The PDK used here is IHP SG13G2 with a modified .lib file: the timing, capacitance and power values were changed, while the .lef, .gds and wire RC files are unchanged. All results below are for the modified .lib, and differ from what the original PDK gives.

===== src/rtl/stg_xt_seq_pkg.sv =====
`default_nettype none
// +--------------------------------------------------------------------------+
// | stg_xt_seq_pkg : sizes, opcode/subop/register indices, micro-op packers  |
// | Rev 1.0                                                                  |
// +--------------------------------------------------------------------------+
package stg_xt_seq_pkg;

    localparam int XT_DATA_W  = 24;
    localparam int XT_ADDR_W  = 24;
    localparam int XT_MAX_SEQ = 8;

    typedef logic [XT_DATA_W-1:0] xt_word_t;

    // Layout: [23:20] opclass, [19:16] subop, [15:12] ra, [11:8] rb, [7:0] imm
    localparam logic [3:0] OPC_NOP = 4'h0;
    localparam logic [3:0] OPC_ALU = 4'h1;
    localparam logic [3:0] OPC_SR  = 4'h2;
    localparam logic [3:0] OPC_JCC = 4'h3;
    localparam logic [3:0] OPC_MAC = 4'h4;

    localparam logic [3:0] ALU_SUB_MAX = 4'h7;

    localparam logic [3:0] SR_SUBSI  = 4'h0;
    localparam logic [3:0] SR_STSO   = 4'h1;
    localparam logic [3:0] SR_MOVUR  = 4'h2;
    localparam logic [3:0] SR_LDSO   = 4'h3;
    localparam logic [3:0] SR_JCCSO  = 4'h4;
    localparam logic [3:0] SR_MOVAUR = 4'h5;
    localparam logic [3:0] SR_ADDSI  = 4'h6;

    localparam logic [3:0] JCC_UR = 4'h0;
    localparam logic [3:0] JCC_SI = 4'h1;

    localparam logic [3:0] MAC_JSRUR   = 4'h0;
    localparam logic [3:0] MAC_BSR     = 4'h1;
    localparam logic [3:0] MAC_RET     = 4'h2;
    localparam logic [3:0] MAC_PUSHUR  = 4'h3;
    localparam logic [3:0] MAC_POPUR   = 4'h4;
    localparam logic [3:0] MAC_PUSHAUR = 4'h5;
    localparam logic [3:0] MAC_SETSSP  = 4'h6;
    localparam logic [3:0] MAC_BTP     = 4'h7;

    localparam logic [3:0] REG_NONE = 4'h0;
    localparam logic [3:0] REG_PC   = 4'hD;
    localparam logic [3:0] REG_LR   = 4'hE;
    localparam logic [3:0] REG_SSP  = 4'hF;
    localparam logic [3:0] CC_AL    = 4'h7;

    localparam xt_word_t XT_NOP = '0;

    typedef enum logic [0:0] {
        XT_IDLE = 1'b0,
        XT_BUSY = 1'b1
    } xt_state_e;

    function automatic xt_word_t pack_rri(input logic [3:0] opc, input logic [3:0] sub,
                                          input logic [3:0] ra, input logic [3:0] rb,
                                          input logic [7:0] imm);
        return {opc, sub, ra, rb, imm};
    endfunction

    function automatic xt_word_t pack_rr(input logic [3:0] opc, input logic [3:0] sub,
                                         input logic [3:0] ra, input logic [3:0] rb);
        return pack_rri(opc, sub, ra, rb, 8'h00);
    endfunction

    function automatic xt_word_t pack_ri(input logic [3:0] opc, input logic [3:0] sub,
                                         input logic [3:0] ra, input logic [7:0] imm);
        return pack_rri(opc, sub, ra, REG_NONE, imm);
    endfunction

endpackage
`default_nettype wire


===== src/rtl/stg_xt_seq_xt_expand.sv =====
`default_nettype none
// +--------------------------------------------------------------------------+
// | stg_xt_seq_xt_expand : combinational macro-op -> micro-op list expander  |
// | Rev 1.0                                                                  |
// +--------------------------------------------------------------------------+
module stg_xt_seq_xt_expand
    import stg_xt_seq_pkg::*;
#(
    parameter int DATA_W  = XT_DATA_W,
    parameter int MAX_SEQ = XT_MAX_SEQ
) (
    input  logic [DATA_W-1:0]                instr_i,
    output logic [$clog2(MAX_SEQ):0]         len_o,
    output logic [MAX_SEQ-1:0][DATA_W-1:0]   list_o,
    output logic                             illegal_o
);

    localparam int IDX_W = $clog2(MAX_SEQ);

    xt_word_t   w;
    logic [3:0] opc;
    logic [3:0] sub;
    logic [3:0] ra;
    logic [3:0] rb;
    logic [7:0] imm;

    assign w   = XT_DATA_W'(instr_i);
    assign opc = w[23:20];
    assign sub = w[19:16];
    assign ra  = w[15:12];
    assign rb  = w[11:8];
    assign imm = w[7:0];

    function automatic logic [DATA_W-1:0] uop(input xt_word_t x);
        return DATA_W'(x);
    endfunction

    // Illegal encodings leave len=1 with a NOP in slot 0, so len>1 never flags illegal.
    always_comb begin
        len_o     = (IDX_W+1)'(1);
        list_o    = '0;
        illegal_o = 1'b0;
        case (opc)
            OPC_NOP: begin
                if (sub == 4'h0) list_o[0] = instr_i;
                else             illegal_o = 1'b1;
            end
            OPC_ALU: begin
                if (sub <= ALU_SUB_MAX) list_o[0] = instr_i;
                else                    illegal_o = 1'b1;
            end
            OPC_SR: begin
                if (sub <= SR_ADDSI) list_o[0] = instr_i;
                else                 illegal_o = 1'b1;
            end
            OPC_JCC: begin
                if (sub <= JCC_SI) list_o[0] = instr_i;
                else               illegal_o = 1'b1;
            end
            OPC_MAC: begin
                case (sub)
                    MAC_JSRUR, MAC_BSR: begin
                        len_o     = (IDX_W+1)'(4);
                        list_o[0] = uop(pack_ri(OPC_SR, SR_SUBSI, REG_SSP, 8'h02));
                        list_o[1] = uop(pack_rr(OPC_SR, SR_STSO, REG_SSP, REG_LR));
                        list_o[2] = uop(pack_rr(OPC_SR, SR_MOVUR, REG_LR, REG_PC));
                        list_o[3] = (sub == MAC_JSRUR) ? uop(pack_rr(OPC_JCC, JCC_UR, ra, CC_AL))
                                                       : uop(pack_rri(OPC_JCC, JCC_SI, REG_PC, CC_AL, imm));
                    end
                    MAC_RET: begin
                        len_o     = (IDX_W+1)'(3);
                        list_o[0] = uop(pack_ri(OPC_SR, SR_ADDSI, REG_SSP, 8'h02));
                        list_o[1] = uop(pack_rri(OPC_SR, SR_LDSO, REG_LR, REG_SSP, 8'hFE));
                        list_o[2] = uop(pack_rr(OPC_SR, SR_JCCSO, REG_LR, CC_AL));
                    end
                    MAC_PUSHUR: begin
                        len_o     = (IDX_W+1)'(3);
                        list_o[0] = uop(pack_ri(OPC_SR, SR_SUBSI, REG_SSP, 8'h02));
                        list_o[1] = uop(pack_rri(OPC_SR, SR_STSO, REG_SSP, ra, 8'h00));
                        list_o[2] = uop(pack_rri(OPC_SR, SR_STSO, REG_SSP, rb, 8'h01));
                    end
                    MAC_POPUR: begin
                        len_o     = (IDX_W+1)'(2);
                        list_o[0] = uop(pack_rr(OPC_SR, SR_LDSO, ra, REG_SSP));
                        list_o[1] = uop(pack_ri(OPC_SR, SR_ADDSI, REG_SSP, 8'h01));
                    end
                    MAC_PUSHAUR: begin
                        len_o     = (IDX_W+1)'(2);
                        list_o[0] = uop(pack_ri(OPC_SR, SR_SUBSI, REG_SSP, 8'h01));
                        list_o[1] = uop(pack_rr(OPC_SR, SR_STSO, REG_SSP, ra));
                    end
                    MAC_SETSSP: list_o[0] = uop(pack_rr(OPC_SR, SR_MOVAUR, REG_SSP, ra));
                    MAC_BTP:    list_o[0] = uop(XT_NOP);
                    default:    illegal_o = 1'b1;
                endcase
            end
            default: illegal_o = 1'b1;
        endcase
    end

endmodule
`default_nettype wire


===== src/rtl/stg_xt_seq.sv =====
`default_nettype none
// +--------------------------------------------------------------------------+
// | stg_xt_seq : translate stage sequencing macro ops into tagged micro-ops  |
// | Rev 1.0                                                                  |
// +--------------------------------------------------------------------------+
module stg_xt_seq
    import stg_xt_seq_pkg::*;
#(
    parameter int DATA_W  = XT_DATA_W,
    parameter int ADDR_W  = XT_ADDR_W,
    parameter int MAX_SEQ = XT_MAX_SEQ
) (
    input  logic                        iw_clk,
    input  logic                        iw_rst,
    input  logic [ADDR_W-1:0]           iw_pc,
    input  logic [DATA_W-1:0]           iw_instr,
    input  logic                        iw_valid,
    input  logic                        iw_flush,
    input  logic                        iw_stall,
    output logic [ADDR_W-1:0]           ow_pc,
    output logic [DATA_W-1:0]           ow_instr,
    output logic                        ow_valid,
    output logic                        ow_first,
    output logic                        ow_last,
    output logic [$clog2(MAX_SEQ)-1:0]  ow_uidx,
    output logic                        ow_illegal,
    output logic                        ow_hold_if
);

    localparam int             IDX_W = $clog2(MAX_SEQ);
    localparam logic [IDX_W:0] ONE   = (IDX_W+1)'(1);

    xt_state_e                      state_q;
    logic [IDX_W:0]                 idx_q;
    logic [IDX_W:0]                 cnt_q;
    logic [IDX_W:0]                 idx_d;
    logic [MAX_SEQ-1:0][DATA_W-1:0] list_q;
    logic [ADDR_W-1:0]              pc_hold_q;

    logic [ADDR_W-1:0]              pc_q;
    logic [DATA_W-1:0]              instr_q;
    logic                           valid_q;
    logic                           first_q;
    logic                           last_q;
    logic [IDX_W-1:0]               uidx_q;
    logic                           illegal_q;

    logic [IDX_W:0]                 exp_len;
    logic [MAX_SEQ-1:0][DATA_W-1:0] exp_list;
    logic                           exp_illegal;
    logic                           seq_more;

    stg_xt_seq_xt_expand #(
        .DATA_W  (DATA_W),
        .MAX_SEQ (MAX_SEQ)
    ) u_xt_expand (
        .instr_i   (iw_instr),
        .len_o     (exp_len),
        .list_o    (exp_list),
        .illegal_o (exp_illegal)
    );

    assign idx_d    = idx_q + ONE;
    assign seq_more = idx_d < cnt_q;

    // Drops as the last uop is emitted so fetch advances on that same edge.
    assign ow_hold_if = ((state_q == XT_IDLE) && iw_valid && (exp_len > ONE))
                      || ((state_q == XT_BUSY) && seq_more)
                      || iw_stall;

    always_ff @(posedge iw_clk or posedge iw_rst) begin
        if (iw_rst) begin
            state_q   <= XT_IDLE;
            idx_q     <= '0;
            cnt_q     <= '0;
            list_q    <= '0;
            pc_hold_q <= '0;
            pc_q      <= '0;
            instr_q   <= '0;
            valid_q   <= 1'b0;
            first_q   <= 1'b0;
            last_q    <= 1'b0;
            uidx_q    <= '0;
            illegal_q <= 1'b0;
        end else if (iw_flush) begin
            state_q   <= XT_IDLE;
            idx_q     <= '0;
            cnt_q     <= '0;
            pc_q      <= '0;
            instr_q   <= '0;
            valid_q   <= 1'b0;
            first_q   <= 1'b0;
            last_q    <= 1'b0;
            uidx_q    <= '0;
            illegal_q <= 1'b0;
        end else if (!iw_stall) begin
            unique case (state_q)
                XT_IDLE: begin
                    pc_q   <= iw_pc;
                    uidx_q <= '0;
                    if (!iw_valid) begin
                        valid_q   <= 1'b0;
                        instr_q   <= DATA_W'(XT_NOP);
                        first_q   <= 1'b0;
                        last_q    <= 1'b0;
                        illegal_q <= 1'b0;
                    end else if (exp_illegal || (exp_len == '0)) begin
                        valid_q   <= 1'b1;
                        instr_q   <= DATA_W'(XT_NOP);
                        first_q   <= 1'b1;
                        last_q    <= 1'b1;
                        illegal_q <= 1'b1;
                    end else begin
                        valid_q   <= 1'b1;
                        instr_q   <= exp_list[0];
                        first_q   <= 1'b1;
                        illegal_q <= 1'b0;
                        if (exp_len == ONE) begin
                            last_q <= 1'b1;
                        end else begin
                            last_q    <= 1'b0;
                            list_q    <= exp_list;
                            cnt_q     <= exp_len;
                            idx_q     <= ONE;
                            pc_hold_q <= iw_pc;
                            state_q   <= XT_BUSY;
                        end
                    end
                end
                XT_BUSY: begin
                    valid_q   <= 1'b1;
                    pc_q      <= pc_hold_q;
                    instr_q   <= list_q[idx_q[IDX_W-1:0]];
                    uidx_q    <= idx_q[IDX_W-1:0];
                    first_q   <= 1'b0;
                    last_q    <= !seq_more;
                    illegal_q <= 1'b0;
                    if (seq_more) idx_q <= idx_d;
                    else          state_q <= XT_IDLE;
                end
                default: state_q <= XT_IDLE;
            endcase
        end
    end

    assign ow_pc      = pc_q;
    assign ow_instr   = instr_q;
    assign ow_valid   = valid_q;
    assign ow_first   = first_q;
    assign ow_last    = last_q;
    assign ow_uidx    = uidx_q;
    assign ow_illegal = illegal_q;

endmodule
`default_nettype wire

===== config.mk =====
export PLATFORM = ihp-sg13g2
export DESIGN_NAME = stg_xt_seq
export DESIGN_NICKNAME = d
export VERILOG_FILES = /design/src/rtl/stg_xt_seq_pkg.sv /design/src/rtl/stg_xt_seq_xt_expand.sv /design/src/rtl/stg_xt_seq.sv
export SDC_FILE = /design/constraint.sdc
export NUM_CORES = 1
export LEC_CHECK = 0
export ABC_AREA = 1
export BUFFER_PORTS_ARGS = -buffer_cell sg13g2_buf_2
export CORE_ASPECT_RATIO = 0.6
export CORE_MARGIN = 24
export CORE_UTILIZATION = 39
export CTS_CLUSTER_SIZE = 7
export DETAILED_ROUTE_END_ITERATION = 8
export GPL_TIMING_DRIVEN = 0
export LIB_FILES = /design/modified/sg13g2_stdcell_typ_1p20V_25C.lib
export RECOVER_POWER = 25
export SYNTH_ARGS = -nofsm -noshare
export SYNTH_HDL_FRONTEND = slang
export SYNTH_SLANG_ARGS = --single-unit

===== constraint.sdc =====
create_clock -name iw_clk -period 6.5 [get_ports iw_clk]
set_input_delay 1.3 -clock iw_clk [delete_from_list [all_inputs] [get_ports iw_clk]]
set_output_delay 1.3 -clock iw_clk [all_outputs]
set_load 0.02 [all_outputs]

===== ihp-sg13g2_excerpts/config.mk =====
# Excerpt of ihp-sg13g2/config.mk
# A value set with ?= is a default, which the design's own settings replace.
export DONT_USE_CELLS += \
sg13g2_lgcp_1 \
sg13g2_sighold \
sg13g2_slgcp_1 \
sg13g2_dfrbp_2
export IO_PLACER_V ?= Metal2
export IO_PLACER_H ?= Metal3
export MIN_ROUTING_LAYER    ?= Metal2
export MAX_ROUTING_LAYER    ?= Metal5

===== ihp-sg13g2_excerpts/tech.lef =====
# Excerpt of ihp-sg13g2/lef/sg13g2_tech.lef
LAYER Metal1
  TYPE ROUTING ;
  DIRECTION HORIZONTAL ;
  PITCH 0.42 ;
  WIDTH 0.16 ;
END Metal1
LAYER Metal2
  TYPE ROUTING ;
  DIRECTION VERTICAL ;
  PITCH 0.48 ;
  WIDTH 0.20 ;
END Metal2
LAYER Metal3
  TYPE ROUTING ;
  DIRECTION HORIZONTAL ;
  PITCH 0.42 ;
  WIDTH 0.20 ;
END Metal3
LAYER Metal4
  TYPE ROUTING ;
  DIRECTION VERTICAL ;
  PITCH 0.48 ;
  WIDTH 0.20 ;
END Metal4
LAYER Metal5
  TYPE ROUTING ;
  DIRECTION HORIZONTAL ;
  PITCH 0.42 ;
  WIDTH 0.20 ;
END Metal5
# Excerpt of ihp-sg13g2/lef/sg13g2_stdcell.lef
SITE CoreSite
  CLASS CORE ;
  SIZE 0.48 BY 3.78 ;
END CoreSite

===== ihp-sg13g2_excerpts/setRC.tcl =====
# Excerpt of ihp-sg13g2/setRC.tcl
# Resistance in kohm and capacitance in pF, per um of wire. Final timing uses extracted values instead.
set_layer_rc -layer Metal2 -resistance 2.53519E-03 -capacitance 1.69121E-04
set_layer_rc -layer Metal3 -resistance 1.54329E-03 -capacitance 1.82832E-04
set_layer_rc -layer Metal4 -resistance 6.31424E-04 -capacitance 1.66454E-04
set_layer_rc -layer Metal5 -resistance 6.84051E-04 -capacitance 8.57431E-05
set_wire_rc -signal -resistance 2.07259E-03 -capacitance 1.73072E-04
set_wire_rc -clock -resistance 2.48603E-03 -capacitance 1.44812E-04

===== ihp-sg13g2_excerpts/modified/cells.lib =====
/* modified .lib: these are not the original PDK's values */
/* An excerpt, not the whole library; the values are the modified ones that the flow read. Cells:
   for some kinds of gate, the type with the most total area after synthesis of run 1. Some cells of
   the worst setup path after synthesis of run 1 are included. Delay tables are given for some arcs
   of that path, cut to the rows and columns near its slews and loads. The other tables are samples,
   cut to their first index points. Other cells, attributes and tables are omitted. */
/* /design/modified/sg13g2_stdcell_typ_1p20V_25C.lib (modified) */
library (sg13g2_stdcell_typ_1p20V_25C) {
  delay_model : table_lookup;
  capacitive_load_unit (1,pf);
  leakage_power_unit : "1pW";
  time_unit : "1ns";
  voltage_unit : "1V";
  input_threshold_pct_fall : 50;
  input_threshold_pct_rise : 50;
  nom_voltage : 1.2;
  output_threshold_pct_fall : 50;
  output_threshold_pct_rise : 50;
  slew_lower_threshold_pct_fall : 20;
  slew_lower_threshold_pct_rise : 20;
  slew_upper_threshold_pct_fall : 80;
  slew_upper_threshold_pct_rise : 80;
  power_lut_template (POWER_7x7ds1) {
    variable_1 : input_transition_time;
    variable_2 : total_output_net_capacitance;
  }
  lu_table_template (TIMING_DELAY_7x7ds1) {
    variable_1 : input_net_transition;
    variable_2 : total_output_net_capacitance;
  }
  power_lut_template (passive_POWER_7x1ds1) {
    variable_1 : input_transition_time;
  }
  cell (sg13g2_a21oi_1) {
    area : 9.072;
    cell_leakage_power : 215.217;
    pin (Y) {
      direction : "output";
      function : "!((A1*A2)+B1)";
      timing () {
        related_pin : "A1";
        timing_sense : negative_unate;
        timing_type : combinational;
        cell_rise (TIMING_DELAY_7x7ds1) {
          index_1 ("0.0186, 0.0966, 0.174");
          index_2 ("0.001, 0.0234");
          values ( \
            "0.050663, 0.192999", \
            "0.0784596, 0.228055", \
            "0.0936755, 0.257528" \
          );
        }
      }
      internal_power () {
        related_pin : "B1";
        rise_power (POWER_7x7ds1) {
          index_1 ("0.0186, 0.0966, 0.174");
          index_2 ("0.001, 0.0234");
          values ( \
            "0.00275597, 0.00330585", \
            "0.00268293, 0.00300001", \
            "0.00287217, 0.00290594" \
          );
        }
      }
    }
    pin (A1) {
      direction : "input";
      capacitance : 0.00271253;
      rise_capacitance : 0.00268733;
      fall_capacitance : 0.00273773;
    }
    pin (A2) {
      direction : "input";
      capacitance : 0.00274454;
      rise_capacitance : 0.00278624;
      fall_capacitance : 0.00270284;
    }
    pin (B1) {
      direction : "input";
      capacitance : 0.00259046;
      rise_capacitance : 0.00265392;
      fall_capacitance : 0.00252701;
    }
  }
  cell (sg13g2_and2_1) {
    area : 9.072;
    cell_leakage_power : 158.251;
    pin (X) {
      direction : "output";
      function : "(A*B)";
      timing () {
        related_pin : "A";
        timing_sense : positive_unate;
        timing_type : combinational;
        cell_rise (TIMING_DELAY_7x7ds1) {
          index_1 ("0.0186, 0.0966, 0.174");
          index_2 ("0.001, 0.0234");
          values ( \
            "0.051712, 0.105364", \
            "0.07682, 0.131231", \
            "0.0932966, 0.148352" \
          );
        }
      }
    }
    pin (A) {
      direction : "input";
      capacitance : 0.00172894;
      rise_capacitance : 0.00173017;
      fall_capacitance : 0.0017277;
    }
    pin (B) {
      direction : "input";
      capacitance : 0.00172456;
      rise_capacitance : 0.00176086;
      fall_capacitance : 0.00168826;
    }
  }
  cell (sg13g2_buf_4) {
    area : 14.5152;
    cell_leakage_power : 533.019;
    pin (X) {
      direction : "output";
      function : "A";
      timing () {
        related_pin : "A";
        timing_sense : positive_unate;
        timing_type : combinational;
        cell_rise (TIMING_DELAY_7x7ds1) {
          index_1 ("0.0186, 0.0966, 0.174");
          index_2 ("0.001, 0.0936");
          values ( \
            "0.083618, 0.172837", \
            "0.132823, 0.223438", \
            "0.167641, 0.261174" \
          );
        }
      }
    }
    pin (A) {
      direction : "input";
      capacitance : 0.00251746;
      rise_capacitance : 0.00262426;
      fall_capacitance : 0.00241067;
    }
  }
  cell (sg13g2_dfrbpq_1) {
    area : 48.9888;
    cell_leakage_power : 842.351;
    pin (Q) {
      direction : "output";
      function : "IQ";
      timing () {
        related_pin : "CLK";
        timing_sense : non_unate;
        timing_type : rising_edge;
        cell_rise (TIMING_DELAY_7x7ds1) {
          index_1 ("0.0186, 0.0966");
          index_2 ("0.001, 0.0234, 0.039");
          values ( \
            "0.140681, 0.1994, 0.238385", \
            "0.174495, 0.233732, 0.272821" \
          );
        }
      }
    }
    pin (CLK) {
      direction : "input";
      capacitance : 0.00246502;
      rise_capacitance : 0.00264272;
      fall_capacitance : 0.00225769;
      internal_power () {
        rise_power (passive_POWER_7x1ds1) {
          index_1 ("0.0186, 0.0966");
          values ( \
            "0.0159074, 0.0153511" \
          );
        }
      }
    }
    pin (D) {
      direction : "input";
      capacitance : 0.00126346;
      rise_capacitance : 0.00125448;
      fall_capacitance : 0.00127245;
    }
    pin (RESET_B) {
      direction : "input";
      capacitance : 0.00452713;
      rise_capacitance : 0.00453597;
      fall_capacitance : 0.00451976;
    }
    ff (IQ,IQN) {
      clear : "RESET_B'";
      clocked_on : "CLK";
      next_state : "D";
    }
  }
  cell (sg13g2_inv_1) {
    area : 5.4432;
    cell_leakage_power : 111.516;
    pin (Y) {
      direction : "output";
      function : "!(A)";
      timing () {
        related_pin : "A";
        timing_sense : negative_unate;
        timing_type : combinational;
        cell_fall (TIMING_DELAY_7x7ds1) {
          index_1 ("0.0186, 0.0966");
          index_2 ("0.001, 0.0234");
          values ( \
            "0.0258489, 0.0937927", \
            "0.0515895, 0.153205" \
          );
        }
      }
    }
    pin (A) {
      direction : "input";
      capacitance : 0.00249468;
      rise_capacitance : 0.0025397;
      fall_capacitance : 0.00244967;
    }
  }
  cell (sg13g2_mux2_1) {
    area : 18.144;
    cell_leakage_power : 406.459;
    pin (X) {
      direction : "output";
      function : "(!S*A0)+(S*A1)";
      timing () {
        related_pin : "A0";
        timing_sense : positive_unate;
        timing_type : combinational;
        cell_rise (TIMING_DELAY_7x7ds1) {
          index_1 ("0.0186, 0.0966, 0.174");
          index_2 ("0.001, 0.0234");
          values ( \
            "0.0723191, 0.136964", \
            "0.104828, 0.169777", \
            "0.12695, 0.192716" \
          );
        }
      }
    }
    pin (A0) {
      direction : "input";
      capacitance : 0.00261372;
      rise_capacitance : 0.00265363;
      fall_capacitance : 0.0025738;
    }
    pin (A1) {
      direction : "input";
      capacitance : 0.00271153;
      rise_capacitance : 0.00275129;
      fall_capacitance : 0.00267178;
    }
    pin (S) {
      direction : "input";
      capacitance : 0.00474729;
      rise_capacitance : 0.00479079;
      fall_capacitance : 0.00470379;
    }
  }
  cell (sg13g2_nand2_1) {
    area : 7.2576;
    cell_leakage_power : 93.4324;
    pin (Y) {
      direction : "output";
      function : "!(A*B)";
      timing () {
        related_pin : "A";
        timing_sense : negative_unate;
        timing_type : combinational;
        cell_fall (TIMING_DELAY_7x7ds1) {
          index_1 ("0.0186, 0.0966");
          index_2 ("0.001, 0.0234");
          values ( \
            "0.0340687, 0.14028", \
            "0.0598123, 0.187127" \
          );
        }
      }
      timing () {
        related_pin : "B";
        timing_sense : negative_unate;
        timing_type : combinational;
        cell_rise (TIMING_DELAY_7x7ds1) {
          index_1 ("0.0186, 0.0966, 0.174");
          index_2 ("0.001, 0.0234, 0.039");
          values ( \
            "0.0299214, 0.101968, 0.150896", \
            "0.0590274, 0.150824, 0.201155", \
            "0.0745098, 0.189953, 0.245722" \
          );
        }
      }
    }
    pin (A) {
      direction : "input";
      capacitance : 0.0024819;
      rise_capacitance : 0.00251777;
      fall_capacitance : 0.00244603;
    }
    pin (B) {
      direction : "input";
      capacitance : 0.00256118;
      rise_capacitance : 0.00266259;
      fall_capacitance : 0.00245977;
    }
  }
  cell (sg13g2_nand2_2) {
    area : 10.8864;
    pin (Y) {
      direction : "output";
      function : "!(A*B)";
      timing () {
        related_pin : "B";
        timing_sense : negative_unate;
        timing_type : combinational;
        cell_rise (TIMING_DELAY_7x7ds1) {
          index_1 ("0.0186, 0.0966");
          index_2 ("0.001, 0.0468");
          values ( \
            "0.0278124, 0.102067", \
            "0.0551132, 0.15086" \
          );
        }
      }
    }
    pin (A) {
      direction : "input";
      capacitance : 0.00480879;
      rise_capacitance : 0.00488843;
      fall_capacitance : 0.00472917;
    }
    pin (B) {
      direction : "input";
      capacitance : 0.00491329;
      rise_capacitance : 0.00511899;
      fall_capacitance : 0.0047076;
    }
  }
  cell (sg13g2_nor2_1) {
    area : 7.2576;
    cell_leakage_power : 78.7773;
    pin (Y) {
      direction : "output";
      function : "!(A+B)";
      timing () {
        related_pin : "B";
        timing_sense : negative_unate;
        timing_type : combinational;
        cell_fall (TIMING_DELAY_7x7ds1) {
          index_1 ("0.0186, 0.0966, 0.174");
          index_2 ("0.001, 0.0234, 0.039");
          values ( \
            "0.0234744, 0.0789024, 0.115786", \
            "0.0462203, 0.128166, 0.168194", \
            "0.0583617, 0.164948, 0.212061" \
          );
        }
      }
      internal_power () {
        related_pin : "B";
        rise_power (POWER_7x7ds1) {
          index_1 ("0.0186, 0.0966");
          index_2 ("0.001, 0.0234");
          values ( \
            "0.00240467, 0.00285444", \
            "0.00231487, 0.00258177" \
          );
        }
      }
    }
    pin (A) {
      direction : "input";
      capacitance : 0.00258458;
      rise_capacitance : 0.00256035;
      fall_capacitance : 0.0026088;
    }
    pin (B) {
      direction : "input";
      capacitance : 0.0024812;
      rise_capacitance : 0.00254385;
      fall_capacitance : 0.00241854;
    }
  }
  cell (sg13g2_nor2_2) {
    area : 10.8864;
    pin (Y) {
      direction : "output";
      function : "!(A+B)";
      timing () {
        related_pin : "B";
        timing_sense : negative_unate;
        timing_type : combinational;
        cell_rise (TIMING_DELAY_7x7ds1) {
          index_1 ("0.0186, 0.0966");
          index_2 ("0.001, 0.0234, 0.039");
          values ( \
            "0.0332352, 0.106269, 0.155123", \
            "0.0551958, 0.142569, 0.19252" \
          );
        }
      }
    }
    pin (A) {
      direction : "input";
      capacitance : 0.00493282;
      rise_capacitance : 0.00489396;
      fall_capacitance : 0.00497168;
    }
    pin (B) {
      direction : "input";
      capacitance : 0.00476367;
      rise_capacitance : 0.00488845;
      fall_capacitance : 0.00463888;
    }
  }
  cell (sg13g2_o21ai_1) {
    area : 9.072;
    cell_leakage_power : 238.083;
    pin (Y) {
      direction : "output";
      function : "!((A1+A2)*B1)";
      timing () {
        related_pin : "A1";
        timing_sense : negative_unate;
        timing_type : combinational;
        cell_rise (TIMING_DELAY_7x7ds1) {
          index_1 ("0.0186, 0.0966, 0.174");
          index_2 ("0.001, 0.0234, 0.039");
          values ( \
            "0.0715204, 0.239281, 0.354153", \
            "0.102023, 0.273954, 0.389129", \
            "0.121856, 0.303629, 0.419225" \
          );
        }
      }
    }
    pin (A1) {
      direction : "input";
      capacitance : 0.00296696;
      rise_capacitance : 0.00304848;
      fall_capacitance : 0.00288545;
    }
    pin (A2) {
      direction : "input";
      capacitance : 0.00293973;
      rise_capacitance : 0.00310424;
      fall_capacitance : 0.00277522;
    }
    pin (B1) {
      direction : "input";
      capacitance : 0.00282447;
      rise_capacitance : 0.00290367;
      fall_capacitance : 0.00274528;
    }
  }
  cell (sg13g2_tielo) {
    area : 7.2576;
    cell_leakage_power : 100.077;
    pin (L_LO) {
      direction : "output";
      function : "0";
    }
  }
  cell (sg13g2_xnor2_1) {
    area : 14.5152;
    cell_leakage_power : 177.238;
    pin (Y) {
      direction : "output";
      function : "!(A^B)";
      timing () {
        related_pin : "A";
        timing_sense : non_unate;
        timing_type : combinational;
        cell_rise (TIMING_DELAY_7x7ds1) {
          index_1 ("0.0186, 0.0966, 0.174");
          index_2 ("0.001, 0.0234, 0.039");
          values ( \
            "0.0766985, 0.262845, 0.389649", \
            "0.115532, 0.308202, 0.435519", \
            "0.139657, 0.347377, 0.475795" \
          );
        }
      }
    }
    pin (A) {
      direction : "input";
      capacitance : 0.004385;
      rise_capacitance : 0.00441088;
      fall_capacitance : 0.00435911;
    }
    pin (B) {
      direction : "input";
      capacitance : 0.00396888;
      rise_capacitance : 0.0039855;
      fall_capacitance : 0.00395227;
    }
  }
}

The following results are with the modified .lib, not the original.
The excerpt's cells in the synthesized netlist of run 1
Cells by type: dfrbpq_1 (number 135, total area 6613.5 µm²); a21oi_1 (number 78, total area 707.6 µm²); nor2_1 (number 93, total area 675.0 µm²); mux2_1 (number 30, total area 544.3 µm²); o21ai_1 (number 51, total area 462.7 µm²); nand2_1 (number 57, total area 413.7 µm²); inv_1 (number 73, total area 397.4 µm²); buf_4 (number 11, total area 159.7 µm²); and2_1 (number 15, total area 136.1 µm²); nand2_2 (number 12, total area 130.6 µm²); nor2_2 (number 11, total area 119.8 µm²); xnor2_1 (number 1, total area 14.5 µm²); tielo (number 1, total area 7.3 µm²); types not in the excerpt (14) (number 135, total area 1477.1 µm²); all cells (number 703, total area 11859.1 µm²).

Cell delays on the worst setup path before layout of run 1
No wires, ideal clock.

Path kind: input port to output port. Input arrival: 1.3000 ns.

Arcs: inv_1 (timing arc A -> Y, transitions rise -> fall, input transition 0.0000 ns, load 0.0046 pF, cell delay 0.0294 ns, arrival at the output 1.3294 ns); nor2_2 (timing arc B -> Y, transitions fall -> rise, input transition 0.0226 ns, load 0.0049 pF, cell delay 0.0472 ns, arrival at the output 1.3766 ns); nand2_2 (timing arc A -> Y, transitions rise -> fall, input transition 0.0416 ns, load 0.0246 pF, cell delay 0.1004 ns, arrival at the output 1.4770 ns); inv_4 (timing arc A -> Y, transitions fall -> rise, input transition 0.0971 ns, load 0.0182 pF, cell delay 0.0637 ns, arrival at the output 1.5407 ns); nand2_2 (timing arc A -> Y, transitions rise -> fall, input transition 0.0515 ns, load 0.0166 pF, cell delay 0.0834 ns, arrival at the output 1.6241 ns); nand2_2 (timing arc B -> Y, transitions fall -> rise, input transition 0.0739 ns, load 0.0100 pF, cell delay 0.0646 ns, arrival at the output 1.6887 ns); nand2_1 (timing arc A -> Y, transitions rise -> fall, input transition 0.0493 ns, load 0.0049 pF, cell delay 0.0642 ns, arrival at the output 1.7530 ns); nor2_1 (timing arc B -> Y, transitions fall -> rise, input transition 0.0515 ns, load 0.0052 pF, cell delay 0.0761 ns, arrival at the output 1.8290 ns); nor2_1 (timing arc B -> Y, transitions rise -> fall, input transition 0.0719 ns, load 0.0051 pF, cell delay 0.0524 ns, arrival at the output 1.8814 ns); nand2_1 (timing arc B -> Y, transitions fall -> rise, input transition 0.0441 ns, load 0.0200 pF, cell delay 0.1060 ns, arrival at the output 1.9874 ns).

Arrival: 1.9874 ns. Required time: 5.2000 ns. Path slack: 3.2126 ns.

The following results are with the modified .lib, not the original.
==> results of run 1 <==
## critical path: cells and delay by family
family | cells | cell delay, ps
buffers and inverters | 4 | 340
AND/OR/NAND/NOR | 8 | 760
## cells in the final DEF, fill, tap and decap left out, types with 18 or more instances in the layout
cell type / n
buf_8: 38
buf_1: 82
o21ai_1: 51
buf_4: 18
nand2_1: 57
nor2_1: 93
a21oi_1: 78
inv_1: 73
dfrbpq_1: 135
buf_2: 109
a22oi_1: 42
mux2_1: 30
## per-stage QoR
step                      power, mW  cells
after global placement         1.93    806
after global routing           3.13    922
after floorplan                1.85    705
final                          3.07    922
after CTS                      3.07    922
after detailed placement       1.92    866
## cells in the mapped netlist (all sizes together)
| master | number |
|---|---|
| a21o | 13 |
| a21oi | 78 |
| a221oi | 13 |
| a22oi | 42 |
| and2 | 15 |
| and3 | 3 |
| buf | 46 |
| dfrbpq | 135 |
| inv | 76 |
| mux2 | 30 |
| nand2 | 69 |
| nand2b | 5 |
| nand3 | 13 |
| nand4 | 2 |
| nor2 | 104 |
| nor2b | 1 |
| nor3 | 5 |
| o21ai | 51 |
| tielo | 1 |
| xnor2 | 1 |
## cells by family after synthesis
| logic type | after synthesis |
|---|---|
| xor+xnor | 1 |
| mux | 30 |
| other cells | 1 |
| compound gates | 197 |
| buf+inv | 122 |
| simple gates | 217 |
| flops | 135 |
## layer usage
layer / vias up / global-route usage (%) / share of wire (%)
Metal4: 2 / 0 / 0.63
Metal2: 2536 / 14.9 / 44
Metal1: 2902 / - / -
Metal3: 44 / 16.2 / 55
Metal5: - / 0.0556 / 0.20
## layout make-up
type	count	area, sq um
plain buffers	46	510
clock buffers	56	1610
fillers	1728	15000
inverters	76	430
multi-input cells	445	4300
flip-flops and latches	135	6610
tie cells	3	21.8
repair buffers	161	1350
## report_power, final
part	switching [mW]	internal [mW]	total (mW)
Sequential	0.0175	1.71	1.73
Combinational	0.107	0.0791	0.186
Clock	0.259	0.894	1.15
## sequential cells by signal, indices dropped and copies added, names as in the netlist
register / count
cnt_q: 3
idx_q: 4
list_q: 51
ow_first: 1
ow_illegal: 1
ow_instr: 21
ow_last: 1
ow_pc: 24
ow_uidx: 3
ow_valid: 1
pc_hold_q: 24
state_q: 1
## worst paths after layout
check	endpoint	slack [ps]	cells past startpoint
max	ow_hold_if	2810	12
min	list_q[5]	240	1
max reg2reg	list_q[35]	4310	13
min reg2reg	list_q[5]	240	1
max in group asynchronous	list_q[1]	4410	5
min in group asynchronous	list_q[31]	1420	3
==> flow_metrics.py, run 1 <==
metrics = {
    "run_status": {
        "status": "complete, but fails checks",
        "violations": "max-fanout violations",
    },
    "finish": {
        "finalNetCount": 970,
        "areaGrowthSynthToFinish_pct": 25.0,
        "finalInstanceArea_sq_um": 14800,
        "num_antenna_cells": 0,
        "layout-drive-gt1-share_pct": 22.6,
        "postLayoutCoreUtil_pct": 49.8,
    },
    "logic_synthesis": {
        "synth_xor_xnor_area_share_pct": 0.122,
        "synth_compound_area_share_pct": 16.7,
        "synth_top_area_share_pct": 55.8,
        "netlist_area_sq_um": 11900,
        "yosys-top-cells-area": "dfrbpq_1 (56%), a21oi_1 (6.0%), nor2_1 (5.7%)",
        "synthDistinctLibCells": 27,
        "synth_comb_area_leader": "compound AO/OA/AOI/OAI gates",
        "synthCells": 703,
        "ys_seq_area_share_pct": 55.8,
        "synth-simple-area-share_pct": 14.8,
        "synthMuxAreaShare_pct": 4.59,
        "ys_warn_count": 1,
        "synth_top_area_cell": "dfrbpq_1",
        "syn_area_per_cell_sq_um": 16.9,
        "ys_seq_elements": 135,
    },
    "timing": {
        "rsz0062_at_grt": "no",
        "drv_fanout": 1,
        "fin_crit_sh_pct": 56.8,
        "timing.final.ws_setup_ps": 2810,
        "fin_crit_ps": 3690,
        "holdWs_ps": 236,
        "report.final.slew_viol_count": 0,
        "tns_ps": 0,
        "finalSetupViolCount": 0,
        "worst_slew_pin_slew_ps": 482,
        "hold_violations": 0,
        "timing.slew.headroom_pct": 80.8,
        "max_freq_ghz": 0.271,
        "skew_ps": 8.38,
    },
    "clock_tree": {
        "tritoncts": "done",
        "clkSlewWorstSetupHoldPaths_ps": 30,
        "postCtsHoldBufs": 0,
        "cts_num_sinks": 135,
        "cts_setup_buffers": 0,
        "root_buffer": "buf_8",
        "cts_resized": 0,
        "cts_made_buffers": 49,
        "cts_htree_levels": 5,
        "clock_path_buffers": 3,
        "clk_latency_ps": 380,
    },
    "drt": {
        "drt-metal2-wl_um": 13100,
        "wl_metal4_um": 190,
        "vias": 5484,
        "drt_drc_violations_left": 0,
        "drt-wirelength-per-cell_um": 32.5,
        "metal3_wirelength_um": 16600,
        "firstDrtPassIters": 4,
        "vias_per_cell": 5.95,
        "drt_iter0_markers": 142,
        "wirelength_um": 30000,
        "antenna_left": 0,
    },
    "worst_setup_path": {
        "arrival_ps": 2390,
        "crit_path_start": "iw_instr[22]",
        "critPathSlowestCell": "nand2_2",
        "cp_max_fo": 7,
        "critical_path_class": "primary input to output pin",
        "cp-start-kind": "primary input",
        "crit_chain": "buf_2 -> inv_1 -> nor2_2 -> nand2_2 -> inv_4 -> nand2_2 -> nand2_2 -> nand2_1 -> nor2_1 -> nor2_1 -> nand2_1 -> buf_2",
        "worst_setup_path_end_kind": "output pin",
        "reg2reg_from": "state_q",
        "worstPathRequired_ps": 5200,
        "cpMostUsedCell": "nand2_2",
        "crit_path_max_incr_delay_ps": 160,
    },
    "floorplan": {
        "pin_count": 109,
        "n_tap_cell": 0,
        "die_height_um": 183,
        "die_x_um": 273,
        "core_sq_um": 29800,
        "initial_core_util_pct": 39.8,
        "core.rowCount": 35,
        "die-area_sq_um": 50000,
    },
    "global_routing": {
        "grt_pass1_wl_um": 44100,
        "first_global_vias": 6077,
        "grt_overflow": 0,
        "antenna_found_initial": 0,
        "grt_use_total_pct": 7.85,
        "grt_max_degree": 17,
    },
    "worst_hold_path": {
        "holdCritStartpoint": "list_q[5]",
        "hold_path_class": "flop to flop",
    },
    "place": {
        "gp_congestion": 0.506,
        "pre_cts_slack_ps": 2850,
        "place_area_sq_um": 13200,
        "hpwl_um": 23800,
        "io_buffers": 101,
    },
    "pwr": {
        "power_density_nw_per_um2": 207,
        "ir_worst_vdd_v": 0.00304,
        "p_leak_nw": 1760,
    },
    "job": {
        "cap_viol_max_count": 0,
    },
}
(Power assumes the default switching activity.)
==> run 2: changes to the inputs <==
Clock period 6.5 ns to 3.4 ns, I/O delays scaled along.
The following results are with the modified .lib, not the original.
==> run 2 against run 1 <==
  * First-iteration DRC count up 70%
  * Total power up 91%
  * Clock-buffer cell count unchanged
  * Core utilization down 0.15 points
  * Via count up 2.6%
  * Sequential share of layout area up 0.13 points
  * Global-route usage up 0.11 points
  * Setup slack worse by 2100 ps
  * Wire length up 0.70%
  * The run still ends with max-fanout violations unresolved
  * Die area unchanged
  * Design area down 0.29%
==> flow_metrics.py, run 2 (synthesis results as in run 1) <==
metrics = {
    "worst_setup_path": {
        "crit_path_max_incr_delay_ps": 220,
        "r2r_slack_ps": 1220,
        "crit_chain": "inv_1 -> nor2_1 -> buf_4 -> buf_1 -> inv_1 -> nand2_1 -> a21oi_1 -> a21oi_1 -> nand2b_2 -> nand2_1 -> buf_2",
        "cp-start-kind": "flop",
        "worst_setup_path_end_kind": "output pin",
        "cp_max_fo": 8,
        "rr_endpoint": "list_q[34]",
        "reg2regPathDepth": 13,
        "arrival_ps": 1980,
        "critPathSlowestCell": "buf_1",
        "critical_path_class": "flop to output pin",
        "reg2reg_from": "state_q",
        "cp_top_family": "buffers and inverters",
        "worst-path-buf-inv": 5,
        "worstPathRequired_ps": 2720,
    },
    "timing": {
        "skew_ps": 6.56,
        "timing.slew.headroom_pct": 81.3,
        "holdWs_ps": 235,
        "drv_fanout": 1,
        "hold_violations": 0,
        "rsz0062_at_grt": "no",
        "finalSetupViolCount": 0,
        "tns_ps": 0,
        "worst_slew_pin_slew_ps": 469,
        "max_freq_ghz": 0.376,
        "fin_crit_ps": 2660,
        "report.final.slew_viol_count": 0,
        "timing.final.ws_setup_ps": 742,
        "fin_crit_sh_pct": 78.2,
    },
    "floorplan": {
        "core.rowCount": 35,
        "n_tap_cell": 0,
        "core_sq_um": 29800,
        "initial_core_util_pct": 39.8,
        "die-area_sq_um": 50000,
        "die_x_um": 273,
        "pin_count": 109,
        "die_height_um": 183,
    },
    "pwr": {
        "ir_worst_vdd_v": 0.00476,
        "p_leak_nw": 1770,
        "power_density_nw_per_um2": 396,
    },
    "job": {
        "cap_viol_max_count": 0,
    },
    "finish": {
        "finalNetCount": 968,
        "seqCellArea_sq_um": 6610,
        "layout-drive-gt1-share_pct": 20.9,
        "top_register": "list_q",
        "mostFrequentLayoutCells": "dfrbpq_1 (135), buf_1 (96), nor2_1 (93), buf_2 (93), a21oi_1 (78)",
        "num_antenna_cells": 0,
        "areaGrowthSynthToFinish_pct": 24.7,
        "largest_reg_flops": 51,
        "n_fill_cell": 1716,
        "multi_input_area_sq_um": 4300,
        "final_common_cell": "dfrbpq_1",
    },
    "global_routing": {
        "grt_use_total_pct": 7.96,
        "antenna_found_initial": 0,
        "first_global_vias": 6140,
        "grt_max_degree": 17,
        "grt_overflow": 0,
        "grt_pass1_wl_um": 44800,
    },
    "drt": {
        "wirelength_um": 30200,
        "drt-metal2-wl_um": 13100,
        "drt_iter0_markers": 241,
        "vias_per_cell": 6.12,
        "drt-wirelength-per-cell_um": 32.8,
        "vias": 5627,
        "drt_drc_violations_left": 0,
        "metal3_wirelength_um": 16500,
        "top_layer_used": "Metal5",
        "wl_metal4_um": 361,
        "antenna_left": 0,
        "firstDrtPassIters": 4,
    },
    "clock_tree": {
        "root_buffer": "buf_8",
        "clkSlewWorstSetupHoldPaths_ps": 30,
        "cts_htree_levels": 5,
        "cts_made_buffers": 49,
        "cts_setup_buffers": 0,
        "cts_resized": 0,
        "clock_path_buffers": 3,
        "clk_latency_ps": 380,
        "postCtsHoldBufs": 0,
        "cts_num_sinks": 135,
        "tritoncts": "done",
    },
    "run_status": {
        "status": "complete, but fails checks",
        "violations": "max-fanout violations",
    },
    "worst_hold_path": {
        "holdCritStartpoint": "list_q[2]",
        "holdPathStages": 1,
        "hold_path_class": "flop to flop",
        "hold_path_end": "list_q[2]",
    },
    "place": {
        "hpwl_um": 23700,
        "gp_congestion": 0.493,
        "io_buffers": 101,
        "pre_cts_slack_ps": 673,
    },
}
## run 2: cell count changes in the layout (fill, tap and decap cells not counted), sizes merged
cell | previous run | this run
buf | 263 | 261
## run 2: per-layer routing
metal | vias to the layer above | GRT usage, %
Metal1 | 2899 | -
Metal2 | 2622 | 15.4
Metal3 | 97 | 16.0
Metal4 | 9 | 0.0173
Metal5 | - | 0.201
## run 2: cell type report
cell class | instances | area share [%]
timing repair buffer | 159 | 8.85
buffer | 46 | 3.45
tie | 3 | 0.147
multi-input combinational | 445 | 29.1
clock buffer | 56 | 10.9
inverter | 76 | 2.91
sequential | 135 | 44.7
## run 2: worst max path at each step
| stage | cells past startpoint | start | end | slack, ps |
|---|---|---|---|---|
| after floorplan | 1 | iw_rst | cnt_q[0] | 1200 |
| after global placement | 2 | iw_rst | ow_instr[12] | 460 |
| after detailed placement | 15 | iw_instr[22] | list_q[35] | 670 |
| after CTS | 11 | idx_q[1] | ow_hold_if | 740 |
| after global routing | 11 | idx_q[1] | ow_hold_if | 560 |
| final | 11 | idx_q[1] | ow_hold_if | 740 |
## run 2: where the power goes
part	internal, mW	total, mW	switching [mW]
Sequential	3.27	3.30	0.0342
Combinational	0.147	0.351	0.204
Clock	1.71	2.21	0.500
Total	5.12	5.86	0.737
## run 2: worst register-to-register path: stages (launching register included)
cell      delay, ps
dfrbpq_1        150
buf_2           100
nor2_2           70
buf_4           140
nand2_2         100
nor2_2          110
nand2_2         120
buf_8           120
buf_1           180
inv_4            90
buf_1           300
buf_8           190
buf_1           250
o21ai_1         120
## run 2: stage by stage
stage | instance area [sq um] | total power [mW] | utilization, % | cells
detailed placement | 13200 | 3.68 | 44.4 | 864
finish | 14800 | 5.86 | 49.6 | 920
global route | 14800 | 6.00 | 49.6 | 920
global placement | 12800 | 3.67 | 43.0 | 806
floorplan | 11900 | 3.53 | - | 705
CTS | 14800 | 5.88 | 49.8 | 920
==> run 3: changes to the inputs <==
Clock period 3.4 ns to 2.15 ns, I/O delays scaled along.
The following results are with the modified .lib, not the original.
==> run 3 against run 2 <==
  * The run still ends with max-fanout violations unresolved
  * Final cell count unchanged
  * Sequential share of layout area decreased by 0.17 points
  * Total power increased by 58%
  * Clock skew about the same
  * Register-to-register slack worse by 1000 ps
  * Setup slack lost 610 ps
  * Via count fell by 0.32%
  * Critical path depth fell by 1
  * Clock power rose by 58%
  * Design area is 0.42% higher
  * Critical endpoint unchanged
==> flow_metrics.py, run 3 (synthesis results as in run 1) <==
metrics = {
    "run_status": {
        "status": "complete, but fails checks",
        "violations": "max-fanout violations",
    },
    "floorplan": {
        "core.rowCount": 35,
        "pin_count": 109,
        "n_tap_cell": 0,
        "die_height_um": 183,
        "initial_core_util_pct": 39.8,
        "core_sq_um": 29800,
        "die-area_sq_um": 50000,
        "die_x_um": 273,
    },
    "worst_setup_path": {
        "cp-start-kind": "flop",
        "critPathSlowestCell": "nor2_2",
        "arrival_ps": 1580,
        "worstPathRequired_ps": 1720,
        "worst-path-buf-inv": 3,
        "worst_setup_path_end_kind": "output pin",
        "cp_max_fo": 7,
        "cp_top_family": "simple AND/OR/NAND/NOR gates",
        "critical_path_class": "flop to output pin",
        "crit_chain": "buf_8 -> inv_4 -> nor2_2 -> nand2_1 -> nand2_1 -> o21ai_1 -> nor2_1 -> nand2b_2 -> nand2_2 -> buf_8",
        "r2r_slack_ps": 200,
        "crit_path_max_incr_delay_ps": 170,
    },
    "worst_hold_path": {
        "hold_path_class": "flop to flop",
    },
    "clock_tree": {
        "cts_htree_levels": 5,
        "postCtsHoldBufs": 0,
        "tritoncts": "done",
        "cts_made_buffers": 49,
        "root_buffer": "buf_8",
        "clock_path_buffers": 3,
        "clk_latency_ps": 380,
        "cts_setup_buffers": 0,
        "cts_resized": 7,
        "clkSlewWorstSetupHoldPaths_ps": 30,
        "cts_num_sinks": 135,
    },
    "pwr": {
        "p_leak_nw": 1760,
        "combPwrFrac_pct": 6.1,
        "p_sw_share_pct": 12.6,
        "netSwitchingPower_mw": 1.17,
        "ir_worst_vdd_v": 0.00746,
        "p_int_mw": 8.11,
        "power_density_nw_per_um2": 625,
        "p_clk_share_pct": 37.7,
        "total_power_mw": 9.28,
        "power_frac_seq_pct": 56.2,
    },
    "drt": {
        "drt_drc_violations_left": 0,
        "antenna_left": 0,
        "drt-wirelength-per-cell_um": 32.9,
        "drt_iter0_markers": 267,
        "vias": 5609,
        "vias_per_cell": 6.10,
        "firstDrtPassIters": 4,
        "wirelength_um": 30200,
    },
    "job": {
        "cap_viol_max_count": 0,
    },
    "timing": {
        "worst_slew_pin_slew_ps": 472,
        "fin_crit_sh_pct": 93.7,
        "finalSetupViolCount": 0,
        "timing.slew.headroom_pct": 81.2,
        "fin_crit_ps": 2010,
        "max_freq_ghz": 0.497,
        "skew_ps": 6.68,
        "report.final.slew_viol_count": 0,
        "hold_violations": 0,
        "holdWs_ps": 235,
        "drv_fanout": 1,
        "rsz0062_at_grt": "no",
    },
    "global_routing": {
        "grt_use_total_pct": 7.96,
        "grt_max_degree": 17,
        "first_global_vias": 6144,
        "grt_overflow": 0,
        "grt_pass1_wl_um": 44800,
        "antenna_found_initial": 0,
    },
    "finish": {
        "finalNetCount": 968,
        "mostFrequentLayoutCells": "dfrbpq_1 (134), buf_2 (95), nor2_1 (93), buf_1 (91), a21oi_1 (78)",
        "areaGrowthSynthToFinish_pct": 25.2,
        "largest_reg_flops": 51,
        "final_common_cell": "dfrbpq_1",
        "layout-drive-gt1-share_pct": 22.0,
        "n_fill_cell": 1712,
        "num_antenna_cells": 0,
        "top_register": "list_q",
    },
    "place": {
        "gp_congestion": 0.493,
        "io_buffers": 101,
        "hpwl_um": 23700,
    },
}
run 3: changes by cell type in the layout (fill, tap and decap cells not counted), moves of 2 or more:
cell   previous run  this run
inv_4             3         5
buf_8            38        40
buf_2            93        95
inv_1            73        70
buf_1            96        91
run 3: worst register-to-register path, delay by kind of cell (launching register included):
family,cells,stage delay (ps)
AO/OA/AOI/OAI,1,100
buffers and inverters,8,1180
AND/OR/NAND/NOR,4,400
flip-flops,1,150
run 3: metrics by stage:
stage               setup WS, ps  cell area (sq um)  TNS [ps]  std cells  utilization (%)
global route                7.01              14800         0        920             49.9
detailed placement          -327              13200     -3030        864             44.4
finish                       136              14800         0        920             49.9
global placement            -536              12800    -64960        806             43.0
CTS                         19.1              14800         0        920             49.8
floorplan                    198              11900         0        705                -
run 3: final timing paths:
path,from,endpoint,cells past startpoint
hold reg to reg,list_q[2],list_q[2],1
setup / recovery,idx_q[0],ow_hold_if,10
setup reg to reg,state_q,list_q[34],13
min in group asynchronous,iw_rst,ow_instr[9],3
hold / removal,list_q[2],list_q[2],1
max in group asynchronous,iw_rst,ow_instr[10],5
run 3: cell type report:
class | instances | area, sq um | area share, %
Tie cell | 3 | 21.8 | 0.147
Inverter | 76 | 443 | 2.98
Buffer | 46 | 512 | 3.45
Sequential cell | 135 | 6620 | 44.6
Multi-Input combinational cell | 445 | 4300 | 29.0
Clock buffer | 56 | 1610 | 10.8
Timing Repair Buffer | 159 | 1350 | 9.09
run 3: power by group through the flow:
stage / Sequential, mW / Clock (mW) / Combinational (mW)
3_3_place_gp: 5.28 / 0 / 0.524
4_1_cts: 5.22 / 3.52 / 0.567
2_1_floorplan: 5.30 / 0 / 0.276
6_report: 5.22 / 3.49 / 0.566
5_1_grt: 5.23 / 3.65 / 0.623
3_5_place_dp: 5.26 / 0 / 0.562
run 3: layer usage:
metal   vias to the layer above  track usage, %  wire length (um)
Metal1                     2895               -                 -
Metal2                     2616            15.4             13200
Metal3                       86            16.1             16300
Metal4                       12          0.0173               304
Metal5                        -           0.201               377
